$ cat src/rtl/change_dispenser_if.sv
// Handshake bundle between the change source, the dispenser and the coin hopper.
// The dispenser takes the slave modport and the stimulus side takes the master modport.
interface change_dispenser_if;
    logic       start;
    logic [8:0] amount;
    logic [4:0] coinEmpty;
    logic       coinAck;
    logic       coinReq;
    logic [2:0] coinType;
    logic       busy;
    logic       done;
    logic       error;
    logic [8:0] shortfall;
    logic [7:0] coinCount;

    modport master (
        output start, amount, coinEmpty, coinAck,
        input  coinReq, coinType, busy, done, error, shortfall, coinCount
    );

    modport slave (
        input  start, amount, coinEmpty, coinAck,
        output coinReq, coinType, busy, done, error, shortfall, coinCount
    );
endinterface

$ cat src/rtl/change_dispenser.sv
// Pays out a change amount as coins, largest denomination first, skipping empty hopper tubes.
// Unpayable remainders and hopper timeouts are reported as a shortfall.
module change_dispenser #(
    parameter int unsigned MAX_AMOUNT  = 500,
    parameter int unsigned ACK_TIMEOUT = 1000
) (
    input logic               clk,
    input logic               reset,
    change_dispenser_if.slave bus
);
    localparam int unsigned TimerW = (ACK_TIMEOUT > 2) ? $clog2(ACK_TIMEOUT) : 1;
    localparam logic [TimerW-1:0] TimerLast = TimerW'(ACK_TIMEOUT - 1);

    typedef enum logic [1:0] {StIdle, StSelect, StReq, StDone} state_e;

    state_e            state_q, state_d;
    logic [8:0]        remaining_q, remaining_d;
    logic [7:0]        count_q, count_d;
    logic [2:0]        type_q, type_d;
    logic [TimerW-1:0] timer_q, timer_d;
    logic [8:0]        shortfall_q;
    logic              error_q;

    logic       in_range;
    logic       found;
    logic [2:0] pick;

    function automatic logic [8:0] coin_value(input logic [2:0] idx);
        case (idx)
            3'd0:    return 9'd5;
            3'd1:    return 9'd10;
            3'd2:    return 9'd25;
            3'd3:    return 9'd50;
            default: return 9'd100;
        endcase
    endfunction

    assign in_range = 32'(bus.amount) <= MAX_AMOUNT;

    // Ascending scan: the last qualifying denomination is the largest one.
    always_comb begin
        found = 1'b0;
        pick  = 3'd0;
        for (int i = 0; i < 5; i++) begin
            if (!bus.coinEmpty[i] && coin_value(3'(i)) <= remaining_q) begin
                found = 1'b1;
                pick  = 3'(i);
            end
        end
    end

    always_comb begin
        state_d     = state_q;
        remaining_d = remaining_q;
        count_d     = count_q;
        type_d      = type_q;
        timer_d     = timer_q;
        unique case (state_q)
            StIdle: begin
                if (bus.start) begin
                    remaining_d = bus.amount;
                    count_d     = '0;
                    state_d     = in_range ? StSelect : StDone;
                end
            end
            StSelect: begin
                timer_d = '0;
                if (remaining_q == '0 || !found) begin
                    state_d = StDone;
                end else begin
                    type_d  = pick;
                    state_d = StReq;
                end
            end
            StReq: begin
                if (bus.coinAck) begin
                    remaining_d = remaining_q - coin_value(type_q);
                    count_d     = count_q + 8'd1;
                    state_d     = StSelect;
                end else if (timer_q == TimerLast) begin
                    state_d = StDone;
                end else begin
                    timer_d = timer_q + TimerW'(1);
                end
            end
            StDone:  state_d = StIdle;
            default: state_d = StIdle;
        endcase
    end

    always_ff @(posedge clk) begin
        if (reset) begin
            state_q     <= StIdle;
            remaining_q <= '0;
            count_q     <= '0;
            type_q      <= '0;
            timer_q     <= '0;
            shortfall_q <= '0;
            error_q     <= 1'b0;
        end else begin
            state_q     <= state_d;
            remaining_q <= remaining_d;
            count_q     <= count_d;
            type_q      <= type_d;
            timer_q     <= timer_d;
            // Result is captured on DONE entry so it is valid alongside the done pulse.
            if (state_d == StDone) begin
                shortfall_q <= remaining_d;
                error_q     <= (remaining_d != '0);
            end
        end
    end

    assign bus.coinReq   = (state_q == StReq);
    assign bus.coinType  = type_q;
    assign bus.busy      = (state_q != StIdle);
    assign bus.done      = (state_q == StDone);
    assign bus.error     = error_q;
    assign bus.shortfall = shortfall_q;
    assign bus.coinCount = count_q;
endmodule

$ cat src/flat_wrapper.sv
// flat-port wrapper written by rule: the top's interface ports become plain ports
module change_dispenser_flat 
#(
    parameter int unsigned MAX_AMOUNT  = 500,
    parameter int unsigned ACK_TIMEOUT = 1000
)
  (clk, reset, bus_start, bus_amount, bus_coinEmpty, bus_coinAck, bus_coinReq, bus_coinType, bus_busy, bus_done, bus_error, bus_shortfall, bus_coinCount);
  change_dispenser_if bus_i ();
  input logic clk;
  input logic reset;
  input wire logic [$bits(bus_i.start)-1:0] bus_start;
  input wire logic [$bits(bus_i.amount)-1:0] bus_amount;
  input wire logic [$bits(bus_i.coinEmpty)-1:0] bus_coinEmpty;
  input wire logic [$bits(bus_i.coinAck)-1:0] bus_coinAck;
  output wire logic [$bits(bus_i.coinReq)-1:0] bus_coinReq;
  output wire logic [$bits(bus_i.coinType)-1:0] bus_coinType;
  output wire logic [$bits(bus_i.busy)-1:0] bus_busy;
  output wire logic [$bits(bus_i.done)-1:0] bus_done;
  output wire logic [$bits(bus_i.error)-1:0] bus_error;
  output wire logic [$bits(bus_i.shortfall)-1:0] bus_shortfall;
  output wire logic [$bits(bus_i.coinCount)-1:0] bus_coinCount;
  assign bus_i.start = bus_start;
  assign bus_i.amount = bus_amount;
  assign bus_i.coinEmpty = bus_coinEmpty;
  assign bus_i.coinAck = bus_coinAck;
  assign bus_coinReq = bus_i.coinReq;
  assign bus_coinType = bus_i.coinType;
  assign bus_busy = bus_i.busy;
  assign bus_done = bus_i.done;
  assign bus_error = bus_i.error;
  assign bus_shortfall = bus_i.shortfall;
  assign bus_coinCount = bus_i.coinCount;
  change_dispenser #(.MAX_AMOUNT(MAX_AMOUNT), .ACK_TIMEOUT(ACK_TIMEOUT)) u_core (.clk(clk), .reset(reset), .bus(bus_i));
endmodule
$ cat config.mk
export PLATFORM = asap7
export DESIGN_NAME = change_dispenser_flat
export DESIGN_NICKNAME = d
export VERILOG_FILES = /design/src/rtl/change_dispenser_if.sv /design/src/rtl/change_dispenser.sv /design/src/flat_wrapper.sv
export SDC_FILE = /design/constraint.sdc
export NUM_CORES = 1
export LEC_CHECK = 0
export ABC_AREA = 1
export BUFFER_PORTS_ARGS = -buffer_cell BUFx2_ASAP7_75t_R
export CORE_MARGIN = 1.5
export CORE_UTILIZATION = 45
export CORNER = BC
export DETAILED_ROUTE_END_ITERATION = 6
export GPL_TIMING_DRIVEN = 0
export PLACE_DENSITY_LB_ADDON = 0.3
export SLEW_MARGIN = 20
export SYNTH_ARGS = -nofsm -noshare
export SYNTH_HDL_FRONTEND = slang
export SYNTH_SLANG_ARGS = --single-unit
$ cat constraint.sdc
# times in ps, capacitances in fF
create_clock -name clk -period 400 [get_ports clk]
set_input_delay 20 -clock clk [delete_from_list [all_inputs] [get_ports clk]]
set_output_delay 20 -clock clk [all_outputs]
set_load 2 [all_outputs]
==> summary.txt, run 1 <==
Status
  • Status: complete, no violations

Placed design
  • Dpl cells: 486
  • IO buf count: 41
  • Place WS: 84.2 ps
  • Dpl hpwl: 701 um
  • GPL Wtd Cong: 0.532

Yosys
  • Ys Warns: 1
  • Flops & latches, synth: 42
  • Synthesized instance count: 375
  • Synth cell types: 34
  • Synth Cell Area: 42.6 sq um
  • Syn avg cell area: 0.114 sq um
  • Mapped Nets: 395
  • Seq/Total Area, Yosys: 28.7%

Clock tree
  • Skew-Pair Late Insertion Delay: 40 ps
  • Total CTS buffers: 5
  • CTS Hold Bufs: 1
  • Setup Fix Bufs, Post-CTS: 0
  • Clock root buffer: BUFx2
  • Clock Tree Buf Depth: 2
  • Sink Count: 42
  • H-tree level count: 2
  • Clock-pin slew on the worst setup and hold paths: 29 ps
  • CTS tree: done
  • Post-CTS Resized: 0

STA
  • Final TNS setup: 0 ps
  • Endpoints failing hold: 0
  • FMAX: 3.14 GHz
  • Unrepaired setup endpoints after global routing: false
  • Final setup viols: 0
  • Tmin final: 319 ps
  • Least-Margin Pin Slew: 56.1 ps
  • Final worst slack: 81.2 ps
  • Slew Viols, Final: 0
  • Worst slew margin: 82.5%
  • Fin Clk Skew: 3.55 ps
  • Period Utilization, post-route: 79.7%

Global routing
  • Via count of the first global-routing pass: 3016
  • Overflow after GRT: 0
  • First-pass GRT wire length: 1380 um
  • Gr usage total: 6.37%
  • Largest net degree at the start of global routing: 13

Setup path
  • Startpoint Class: register
  • Critical path class: reg2reg
  • Setup crit end kind: register
  • Arrival time worst endpoint: 350 ps
  • Worst Path Required: 431 ps
  • Crit-path max FO: 10

Finish
  • Area of the multi-input gates: 25.9 sq um
  • Ant diodes: 0
  • P&R area growth vs syn: 13.3%
  • Non-Filler Instances: 494
  • Final core occ: 52.6%
  • Final nets: 444
  • Fillers: 550
  • Register area: 12.2 sq um
  • Fraction of layout cells with a size suffix above 1: 27.6%

Hold path
  • Hold Crit Class: in2reg

Route
  • Avg WL per Cell: 1.66 um
  • Antenna Nets Post-Route: 0
  • Vias: 3048
  • Residual DRC count: 0
  • DR vias/cell: 6.17
  • WL final: 822 um
  • First-iteration detailed-routing DRC count: 39
  • TritonRoute pass-1 iters: 4

Pwr
  • Worst VDD drop: 2120 uV
  • Pwr Density: 9580 nW/um^2
  • P_leak: 29.3 nW

Floorplan
  • Starting Density: 46.4%
  • I/O pin cnt: 42
  • CORE AREA: 91.9 sq um
  • Row cnt: 35
  • Die area: 162 sq um
  • Die Span Y: 12.7 um
  • Width of the chip: 12.7 um

Run
  • Max-Cap Viols: 0
[per-stage QoR]
step / hold slack, ps / power (mW) / area (sq um)
after floorplan: 24.8 / 0.363 / 42.6
after global placement: 36.1 / 0.391 / 47.7
after detailed placement: 36.2 / 0.393 / 47.7
after CTS: 10.4 / 0.466 / 48.3
after global routing: 9.70 / 0.480 / 48.3
final: 10.8 / 0.463 / 48.3
[routing by layer]
layer | up-vias | GRT usage, % | wire length, um
M7 | - | 0 | 0
M3 | 120 | 13.4 | 405
M1 | 1285 | - | -
M4 | 38 | 1.53 | 49
M2 | 1605 | 13.9 | 331
M6 | 0 | 0 | 0
M5 | 0 | 1.95 | 36
[registers in the layout, summed over array words and instances, names as in the netlist]
register	flops
u_core.bus.shortfall	9
u_core.state_q	2
u_core.bus.error	1
u_core.bus.coinCount	8
u_core.bus.coinType	3
u_core.remaining_q	9
u_core.timer_q	10
[layout make-up]
| type | instances | share of cell area, % |
|---|---|---|
| flip-flops and latches | 42 | 25.4 |
| clock inverters | 1 | 0.151 |
| clock buffers | 6 | 0.996 |
| plain buffers | 11 | 1.99 |
| inverters | 78 | 7.43 |
| multi-input cells | 244 | 53.5 |
| repair buffers | 42 | 6.34 |
| well taps | 70 | 4.23 |
[critical path, stage by stage (launching register included)]
cell	delay [ps]
DFFHQNx1	42
BUFx2	31
AND3x1	26
FAx1	19
INVx1	19
FAx1	46
AO21x1	19
AOI211x1	24
NAND2x1	19
NOR2x1	10
NAND2x1	10
NOR2x1	10
NAND2x1	13
NOR2x1	11
AOI21x1	9
[cells in the mapped netlist (all sizes together)]
master  count  area, sq um
OA211       3        0.350
AND4        3        0.306
AO21       27         2.36
AOI22       2        0.292
AND2       21         1.84
DFFHQN     42         12.2
OR3         1       0.0875
AOI211      3        0.525
NOR3        3        0.481
OAI21      22         2.57
AO32        2        0.233
XNOR2       1        0.160
OR4         2        0.204
OA21       11         1.12
OR2         2        0.175
NAND3       6         1.09
INV        78         3.59
AOI21      39         4.55
NAND2      28         2.62
NOR2       46         4.14
BUF        11        0.962
OAI22       1        0.146
AND3       15         1.55
XOR2        4        0.642
FA          2        0.408
[placed cells by master, fill, tap and decap left out, types with 2 or more instances in the layout]
cell	instances
INVx1	71
FAx1	2
OR2x2	2
OA21x2	11
NAND2x2	3
DFFHQNx1	42
AND2x2	21
NAND3x1	5
BUFx2	55
BUFx6f	2
INVx2	4
AOI22x1	2
XOR2x2	4
AOI21x1	39
NOR2x1	44
AO32x1	2
AO21x1	27
OAI21x1	22
OA211x2	3
NOR2x2	2
OR4x1	2
AND4x1	3
NOR3x1	3
AND3x4	2
NAND2x1	25
AOI211x1	3
INVx3	3
AND3x1	13
[kinds of logic (layout without fill, tap and decap cells)]
| logic type | Yosys count | in the layout | synth area share (%) |
|---|---|---|---|
| and+or+nand+nor | 127 | 127 | 29.3 |
| AOI/OAI and AO/OA | 110 | 110 | 28.5 |
| buffers and inverters | 89 | 138 | 10.7 |
| DFF | 42 | 42 | 28.7 |
| xor gates and xnor gates | 5 | 5 | 1.88 |
| adders and majority gates | 2 | 2 | 0.957 |
[power breakdown]
part | switching, mW | internal, mW | total, mW
sequential | 0.00882 | 0.175 | 0.183
combinational | 0.126 | 0.0766 | 0.202
clock | 0.0525 | 0.0245 | 0.0770
total | 0.187 | 0.276 | 0.463
[worst paths after layout]
| path | start | endpoint | slack (ps) | depth (start not counted) |
|---|---|---|---|---|
| max | u_core.bus.coinType[2] | u_core.bus.error | 81 | 14 |
| min | bus_amount[6] | u_core.state_q[1] | 11 | 4 |
| max reg2reg | u_core.bus.coinType[2] | u_core.bus.error | 81 | 14 |
| min reg2reg | u_core.bus.shortfall[3] | u_core.bus.shortfall[3] | 37 | 1 |
(Power assumes the default switching activity.)
==> inputs of run 2 (changes only) <==
--- a/config.mk
+++ b/config.mk
@@ -5,7 +5,7 @@
 export SDC_FILE = /design/constraint.sdc
 export NUM_CORES = 1
 export LEC_CHECK = 0
-export ABC_AREA = 1
+export ABC_AREA = 0
 export BUFFER_PORTS_ARGS = -buffer_cell BUFx2_ASAP7_75t_R
 export CORE_MARGIN = 1.5
 export CORE_UTILIZATION = 45
==> constraint.sdc (replaced) <==
# times in ps, capacitances in fF
create_clock -name clk -period 305 [get_ports clk]
set_input_delay 15.25 -clock clk [delete_from_list [all_inputs] [get_ports clk]]
set_output_delay 15.25 -clock clk [all_outputs]
set_load 2 [all_outputs]
==> run 2 against run 1 <==
The flow now finishes with violations (setup timing). Setup slack got worse by 94 ps. Maximum frequency increased by 0.22%. Combinational power increased by 31%. Area after synthesis decreased by 2.6%. Largest power group unchanged.
==> summary.txt, run 2 <==
Status
  • Status: complete, but fails checks
  • Failing checks: setup timing

Setup path
  • End of the critical path: u_core.bus.error
  • Reg2reg end: u_core.bus.error
  • Setup crit end kind: register
  • Delay-heaviest family, CP: simple AND/OR/NAND/NOR gates
  • CP Launch Point: u_core.bus.coinType[2]
  • Worst Path Required: 342 ps (-89 ps)
  • R2R setup slack: -13 ps (-94 ps)
  • Crit-path max FO: 4 (-6)
  • Slowest CP cell: DFFHQNx1
  • Critical path buffer and inverter count: 3 (+1)
  • Critical path class: reg2reg
  • Reg2reg path depth: 13 (-1)
  • Startpoint Class: register
  • Largest stage delay, worst path: 45 ps (about the same)
  • Stages on worst setup path: 13 (-1)
  • Arrival time worst endpoint: 355 ps (+6 ps)
  • Worst reg2reg startpoint: u_core.bus.coinType[2]
  • Critical Path, Cell by Cell: BUFx12, AND2x4, FAx1, INVx1, FAx1, INVx1, NAND2x1, AND4x1, AND3x1, AOI211x1, AOI211x1, AND5x1, AOI221x1

STA
  • Hold slack: 4.51 ps (-6.24 ps)
  • Final worst slack: -13.1 ps (-94.3 ps)
  • Least-Margin Pin Slew: 49.1 ps (-7.06 ps)
  • FMAX: 3.14 GHz (+0.22%)
  • Unrepaired setup endpoints after global routing: true
  • Fin Clk Skew: 3.79 ps (+0.232 ps)
  • Slew Viols, Final: 0 (unchanged)
  • Period Utilization, post-route: 104% (+25 points)
  • Final TNS setup: -27.7 ps (-27.7 ps)
  • Tmin final: 318 ps (-0.701 ps)
  • Final setup viols: 4 (+4)
  • Worst slew margin: 84.7% (+2.2 points)
  • Endpoints failing hold: 0 (unchanged)

Finish
  • P&R area growth vs syn: 17.4%
  • Ant diodes: 0 (unchanged)
  • Fillers: 502 (-8.7%)
  • Most frequent cells in the layout: BUFx2, INVx1, DFFHQNx1, AND2x2, NAND2x1
  • Finished Cell Area: 48.7 sq um (+0.91%)
  • Final nets: 420 (-5.4%)
  • Fraction of layout cells with a size suffix above 1: 39.4% (+12 points)
  • Largest Register: u_core.timer_q
  • Max FFs per register: 10 (unchanged)
  • Commonest non-fill, non-tap cell in the layout: BUFx2
  • Final core occ: 54.0% (+1.4 points)

Floorplan
  • CORE AREA: 90.3 sq um (-1.7%)
  • Die area: 159 sq um (-2.0%)
  • Row cnt: 35 (unchanged)
  • Width of the chip: 12.6 um (-1.0%)
  • Starting Density: 46.0% (-0.46 points)
  • Die Span Y: 12.6 um (-1.0%)
  • I/O pin cnt: 42 (unchanged)

Pwr
  • P_leak: 33.1 nW (+13%)
  • Worst VDD drop: 4060 uV (+91%)
  • Pwr Density: 13300 nW/um^2 (+39%)
  • Total power: 0.650 mW (+40%)

Yosys
  • Synthesized instance count: 341 (-9.1%)
  • Seq/Total Area, Yosys: 29.5% (+0.78 points)
  • Ys Warns: 1 (unchanged)
  • Largest area contributor in the netlist: DFFHQNx1
  • FFs w/ async S/R, synth: 0% (unchanged)
  • Synth Cell Area: 41.5 sq um (-2.6%)
  • Synth top area share: 29.5% (+0.78 points)
  • Most common cell in the netlist: INVx1
  • Largest cells by area after synthesis: DFFHQNx1, AND2x2, NAND2x1, AND3x1, INVx1
  • Ys flop type: DFFHQNx1
  • Synth cell types: 42 (+24%)
  • Post-synth top cells: INVx1, DFFHQNx1, AND2x2, NAND2x1, AND3x1
  • Flops & latches, synth: 42 (unchanged)
  • Mapped Nets: 361 (-8.6%)
  • Syn avg cell area: 0.122 sq um (+7.1%)

Global routing
  • First-pass GRT wire length: 1400 um (+1.8%)
  • Via count of the first global-routing pass: 2958 (-1.9%)
  • Gr usage total: 6.67% (+0.31 points)
  • Overflow after GRT: 0 (unchanged)
  • Largest net degree at the start of global routing: 14 (+1)

Route
  • TritonRoute pass-1 iters: 3 (-1)
  • DR vias/cell: 6.87 (+11%)
  • First-iteration detailed-routing DRC count: 43 (+10%)
  • WL final: 885 um (+7.7%)
  • Vias: 3238 (+6.2%)
  • Avg WL per Cell: 1.88 um (+13%)
  • Residual DRC count: 0 (unchanged)
  • Antenna Nets Post-Route: 0 (unchanged)

Clock tree
  • Total CTS buffers: 5 (unchanged)
  • Clock Tree Buf Depth: 2 (unchanged)
  • CTS tree: done
  • Skew-Pair Late Insertion Delay: 41 ps (about the same)
  • H-tree level count: 2 (unchanged)
  • Clock-pin slew on the worst setup and hold paths: 29 ps (about the same)
  • Sink Count: 42 (unchanged)
  • Clock root buffer: BUFx2

Run
  • Max-Cap Viols: 0 (unchanged)

Placed design
  • IO buf count: 40 (-2.4%)
  • Dpl hpwl: 687 um (-2.0%)
  • GPL Wtd Cong: 0.538 (+1.1%)
  • Post-DP Area: 46.9 sq um (-1.7%)

Hold path
  • Hold Crit Class: in2reg
-- run 2: through the flow --
stage	setup WS, ps	std cells
finish	-13.1	471
global route	-25.2	471
CTS	-9.55	469
detailed placement	-36.0	451
floorplan	-14.4	341
global placement	-35.3	451
-- run 2: worst min path at each step --
stage / startpoint / to / slack (ps) / cells after the start
2_1_floorplan: bus_amount[4] / u_core.remaining_q[4] / 24 / 2
3_3_place_gp: reset / u_core.remaining_q[3] / 33 / 2
3_5_place_dp: reset / u_core.remaining_q[3] / 33 / 2
4_1_cts: bus_amount[2] / u_core.remaining_q[2] / 5 / 4
5_1_grt: reset / u_core.bus.shortfall[8] / 3 / 4
6_report: reset / u_core.bus.shortfall[8] / 5 / 4
-- run 2: report_power, final --
part           total (mW)  internal, mW  leakage [nW]  switching (mW)
combinational       0.264         0.128          25.4           0.136
clock               0.144        0.0719         0.766          0.0716
sequential          0.243         0.230          6.89          0.0131
total               0.650         0.430          33.1           0.221
-- run 2: final cells by class --
type | instances | area (sq um) | share of cell area (%)
plain buffers | 18 | 1.90 | 3.89
clock buffers | 7 | 0.875 | 1.79
clock inverters | 1 | 0.0729 | 0.150
inverters | 44 | 1.98 | 4.07
multi-input cells | 236 | 25.6 | 52.6
flip-flops and latches | 42 | 12.2 | 25.1
well taps | 70 | 2.04 | 4.19
repair buffers | 53 | 4.01 | 8.23
-- run 2: kinds of logic after synthesis --
| kind of cell | Yosys count | synth area share, % |
|---|---|---|
| xor gates and xnor gates | 11 | 4.35 |
| AOI/OAI and AO/OA | 82 | 24.7 |
| and+or+nand+nor | 140 | 30.9 |
| DFF | 42 | 29.5 |
| buffers and inverters | 63 | 9.23 |
| adders and majority gates | 3 | 1.30 |
-- run 2: repair_timing --
action | CTS | global route
setup buffers | 7 | 3
gates resized for setup | 0 | 1
pin swaps | 10 | 4
setup endpoints to repair | 4 | 4
endpoints found under the hold margin | 4 | 0
hold buffers | 3 | 0
-- run 2: routing by layer --
| metal | global-route usage, % | up-vias | wire (um) |
|---|---|---|---|
| M1 | - | 1282 | - |
| M2 | 15.3 | 1744 | 347 |
| M3 | 13.1 | 184 | 425 |
| M4 | 1.79 | 28 | 79 |
| M5 | 2.17 | 0 | 32 |
| M6 | 0 | 0 | 0 |
| M7 | 0 | - | 0 |
-- run 2: tightest hold or removal path: stages --
cell     delay (ps)
BUFx2            10
BUFx2            16
AO21x1           12
AOI21x1           6
==> inputs of run 3 (changes only) <==
--- a/config.mk
+++ b/config.mk
@@ -13,6 +13,7 @@
 export DETAILED_ROUTE_END_ITERATION = 6
 export GPL_TIMING_DRIVEN = 0
 export PLACE_DENSITY_LB_ADDON = 0.3
+export SKIP_CTS_REPAIR_TIMING = 1
 export SLEW_MARGIN = 20
 export SYNTH_ARGS = -nofsm -noshare
 export SYNTH_HDL_FRONTEND = slang
==> run 3 against run 2 <==
The flow still finishes with violations (setup timing). Maximum frequency shrank 0.62%. Via count hardly changed. Largest cell class unchanged. Clock skew grew 0.17 ps. Clock power about the same. Setup slack got worse by 2.0 ps. Cell count is 1.1% higher. Core utilization grew 0.58 points. Worst hold slack improved by 0.37 ps.
==> summary.txt, run 3 (synthesized netlist as in run 2, its figures left out) <==
Clock tree
  • Total CTS buffers: 5 (unchanged)
  • CTS tree: done
  • H-tree level count: 2 (unchanged)
  • Sink Count: 42 (unchanged)
  • Clock root buffer: BUFx2
  • Skew-Pair Late Insertion Delay: 41 ps (about the same)
  • Clock Tree Buf Depth: 2 (unchanged)
  • Clock-pin slew on the worst setup and hold paths: 29 ps (about the same)

Pwr
  • Pwr Density: 13300 nW/um^2 (-0.61%)
  • Sw Pwr: 0.221 mW (+0.34%)
  • P_leak: 34.0 nW (+2.7%)
  • Worst VDD drop: 4060 uV (about the same)
  • Sw Ratio: 33.9% (-0.042 points)
  • Seq pwr share: 37.2% (-0.2 points)
  • Cell-internal power: 0.432 mW (+0.52%)
  • Comb pwr share: 40.8% (+0.2 points)
  • Clock Power Share: 22.0% (about the same)
  • Total power: 0.653 mW (+0.46%)

Global routing
  • M3 usage: 12.9% (-0.21 points)
  • Overflow after GRT: 0 (unchanged)
  • M4 usage: 1.55% (-0.25 points)
  • First-pass GRT wire length: 1380 um (-1.9%)
  • Via count of the first global-routing pass: 2914 (-1.5%)
  • Largest net degree at the start of global routing: 14 (unchanged)
  • Most Crowded Layer GR: M2
  • Gr usage total: 6.54% (-0.13 points)
  • M2 Track Usage GR: 15.1% (-0.20 points)

Route
  • DR vias/cell: 6.81 (-0.96%)
  • Residual DRC count: 0 (unchanged)
  • First-iteration detailed-routing DRC count: 58 (+35%)
  • Antenna Nets Post-Route: 0 (unchanged)
  • Avg WL per Cell: 1.87 um (-0.71%)
  • WL final: 888 um (+0.34%)
  • TritonRoute pass-1 iters: 4 (+1)
  • Vias: 3241 (+0.093%)

Status
  • Status: complete, but fails checks
  • Failing checks: setup timing

STA
  • Final setup viols: 4 (unchanged)
  • Worst slew margin: 84.9% (+0.27 points)
  • Least-Margin Pin Slew: 48.2 ps (-0.858 ps)
  • Final TNS setup: -34.9 ps (-7.21 ps)
  • Fin Clk Skew: 3.96 ps (+0.172 ps)
  • Final worst slack: -15.1 ps (-1.99 ps)
  • Endpoints failing hold: 0 (unchanged)
  • Unrepaired setup endpoints after global routing: true
  • FMAX: 3.12 GHz (-0.62%)
  • Tmin final: 320 ps (+1.99 ps)
  • Period Utilization, post-route: 105% (+0.65 points)
  • Slew Viols, Final: 0 (unchanged)

Run
  • Max-Cap Viols: 0 (unchanged)

Floorplan
  • Starting Density: 46.0% (unchanged)
  • CORE AREA: 90.3 sq um (unchanged)
  • Die Span Y: 12.6 um (unchanged)
  • Row cnt: 35 (unchanged)
  • Width of the chip: 12.6 um (unchanged)
  • Die area: 159 sq um (unchanged)
  • I/O pin cnt: 42 (unchanged)

Finish
  • Fillers: 496 (-1.2%)
  • Non-Filler Instances: 476 (+1.1%)
  • Commonest non-fill, non-tap cell in the layout: BUFx2
  • Largest Register: u_core.timer_q
  • Ant diodes: 0 (unchanged)
  • Most frequent cells in the layout: BUFx2, INVx1, DFFHQNx1, AND2x2, NAND2x1
  • P&R area growth vs syn: 18.6%
  • Fraction of layout cells with a size suffix above 1: 40.1% (+0.75 points)
  • Max FFs per register: 10 (unchanged)
  • Final nets: 425 (+1.2%)

Setup path
  • Worst reg2reg startpoint: u_core.bus.coinType[0]
  • Crit-path max FO: 7 (+3)
  • Critical path class: reg2reg
  • Reg2reg path depth: 14 (+1)
  • Startpoint Class: register
  • R2R setup slack: -15 ps (-2 ps)
  • Setup crit end kind: register
  • Reg2reg end: u_core.bus.error
  • Arrival time worst endpoint: 357 ps (+2 ps)
  • Worst Path Required: 342 ps (about the same)

Hold path
  • Hold Crit Class: in2reg
  • Hold path endpoint: u_core.bus.shortfall[8]
  • Hold Crit Depth: 4 (unchanged)
  • Critical hold path startpoint: reset

Placed design
  • IO buf count: 40 (unchanged)
  • Dpl hpwl: 687 um (unchanged)
  • Dpl cells: 451 (unchanged)
  • GPL Wtd Cong: 0.538 (unchanged)
[run 3: cell types whose count changed in the layout (fill, tap and decap cells not counted)]
cell / before / now
BUFx3: 14 / 18
BUFx12: 1 / 0
BUFx12f: 0 / 1
BUFx6f: 5 / 6
[run 3: metal layers]
metal  part of all wire, %  vias up  wire length, um
M1                       -     1292                -
M2                      39     1750              347
M3                      48      169              429
M4                     8.7       30               77
M5                     3.7        0               33
M6                       0        0                0
M7                       0        -                0
[run 3: power by group through the flow]
stage               clock network (mW)  registers, mW  logic [mW]
floorplan                            0          0.249       0.217
global placement                     0          0.251       0.252
detailed placement                   0          0.251       0.253
CTS                              0.145          0.243       0.255
global route                     0.150          0.244       0.277
finish                           0.144          0.243       0.267
[run 3: worst max-delay path, stage by stage (launching register included)]
cell      delay [ps]
DFFHQNx1          45
BUFx6f            18
INVx3              7
AND2x4            16
FAx1              16
INVx1             17
FAx1              30
INVx1             19
NAND2x1           14
AND4x1            26
AND3x1            23
AOI211x1          15
AOI211x1          23
AND5x1            33
AOI221x1          12
[run 3: cell type report]
type | count | area [sq um] | share of cell area (%)
clock buffers | 7 | 0.875 | 1.78
well taps | 70 | 2.04 | 4.14
multi-input cells | 236 | 25.6 | 52.0
inverters | 44 | 1.98 | 4.02
flip-flops and latches | 42 | 12.2 | 24.9
repair buffers | 57 | 4.36 | 8.85
plain buffers | 19 | 2.07 | 4.20
clock inverters | 1 | 0.0729 | 0.148
[run 3: how the worst max path moves through the flow]
stage,from,endpoint,slack (ps),cells after the start
after floorplan,u_core.bus.coinType[2],u_core.bus.error,-14,14
after global placement,u_core.bus.coinType[2],u_core.bus.error,-35,14
after detailed placement,u_core.bus.coinType[2],u_core.bus.error,-36,14
after CTS,u_core.bus.coinType[2],u_core.bus.error,-36,14
after global routing,u_core.bus.coinType[2],u_core.bus.error,-27,14
final,u_core.bus.coinType[0],u_core.bus.error,-15,14
[run 3: stage by stage]
stage	cell area, sq um	worst slack, ps	util (%)	hold WS (ps)
finish	49.3	-15.1	54.5	4.88
global route	49.3	-27.4	54.5	3.67
CTS	47.8	-35.8	52.9	-13.4
detailed placement	46.9	-36.0	51.9	33.3
global placement	46.9	-35.3	51.9	33.1
floorplan	41.9	-14.4	-	23.9
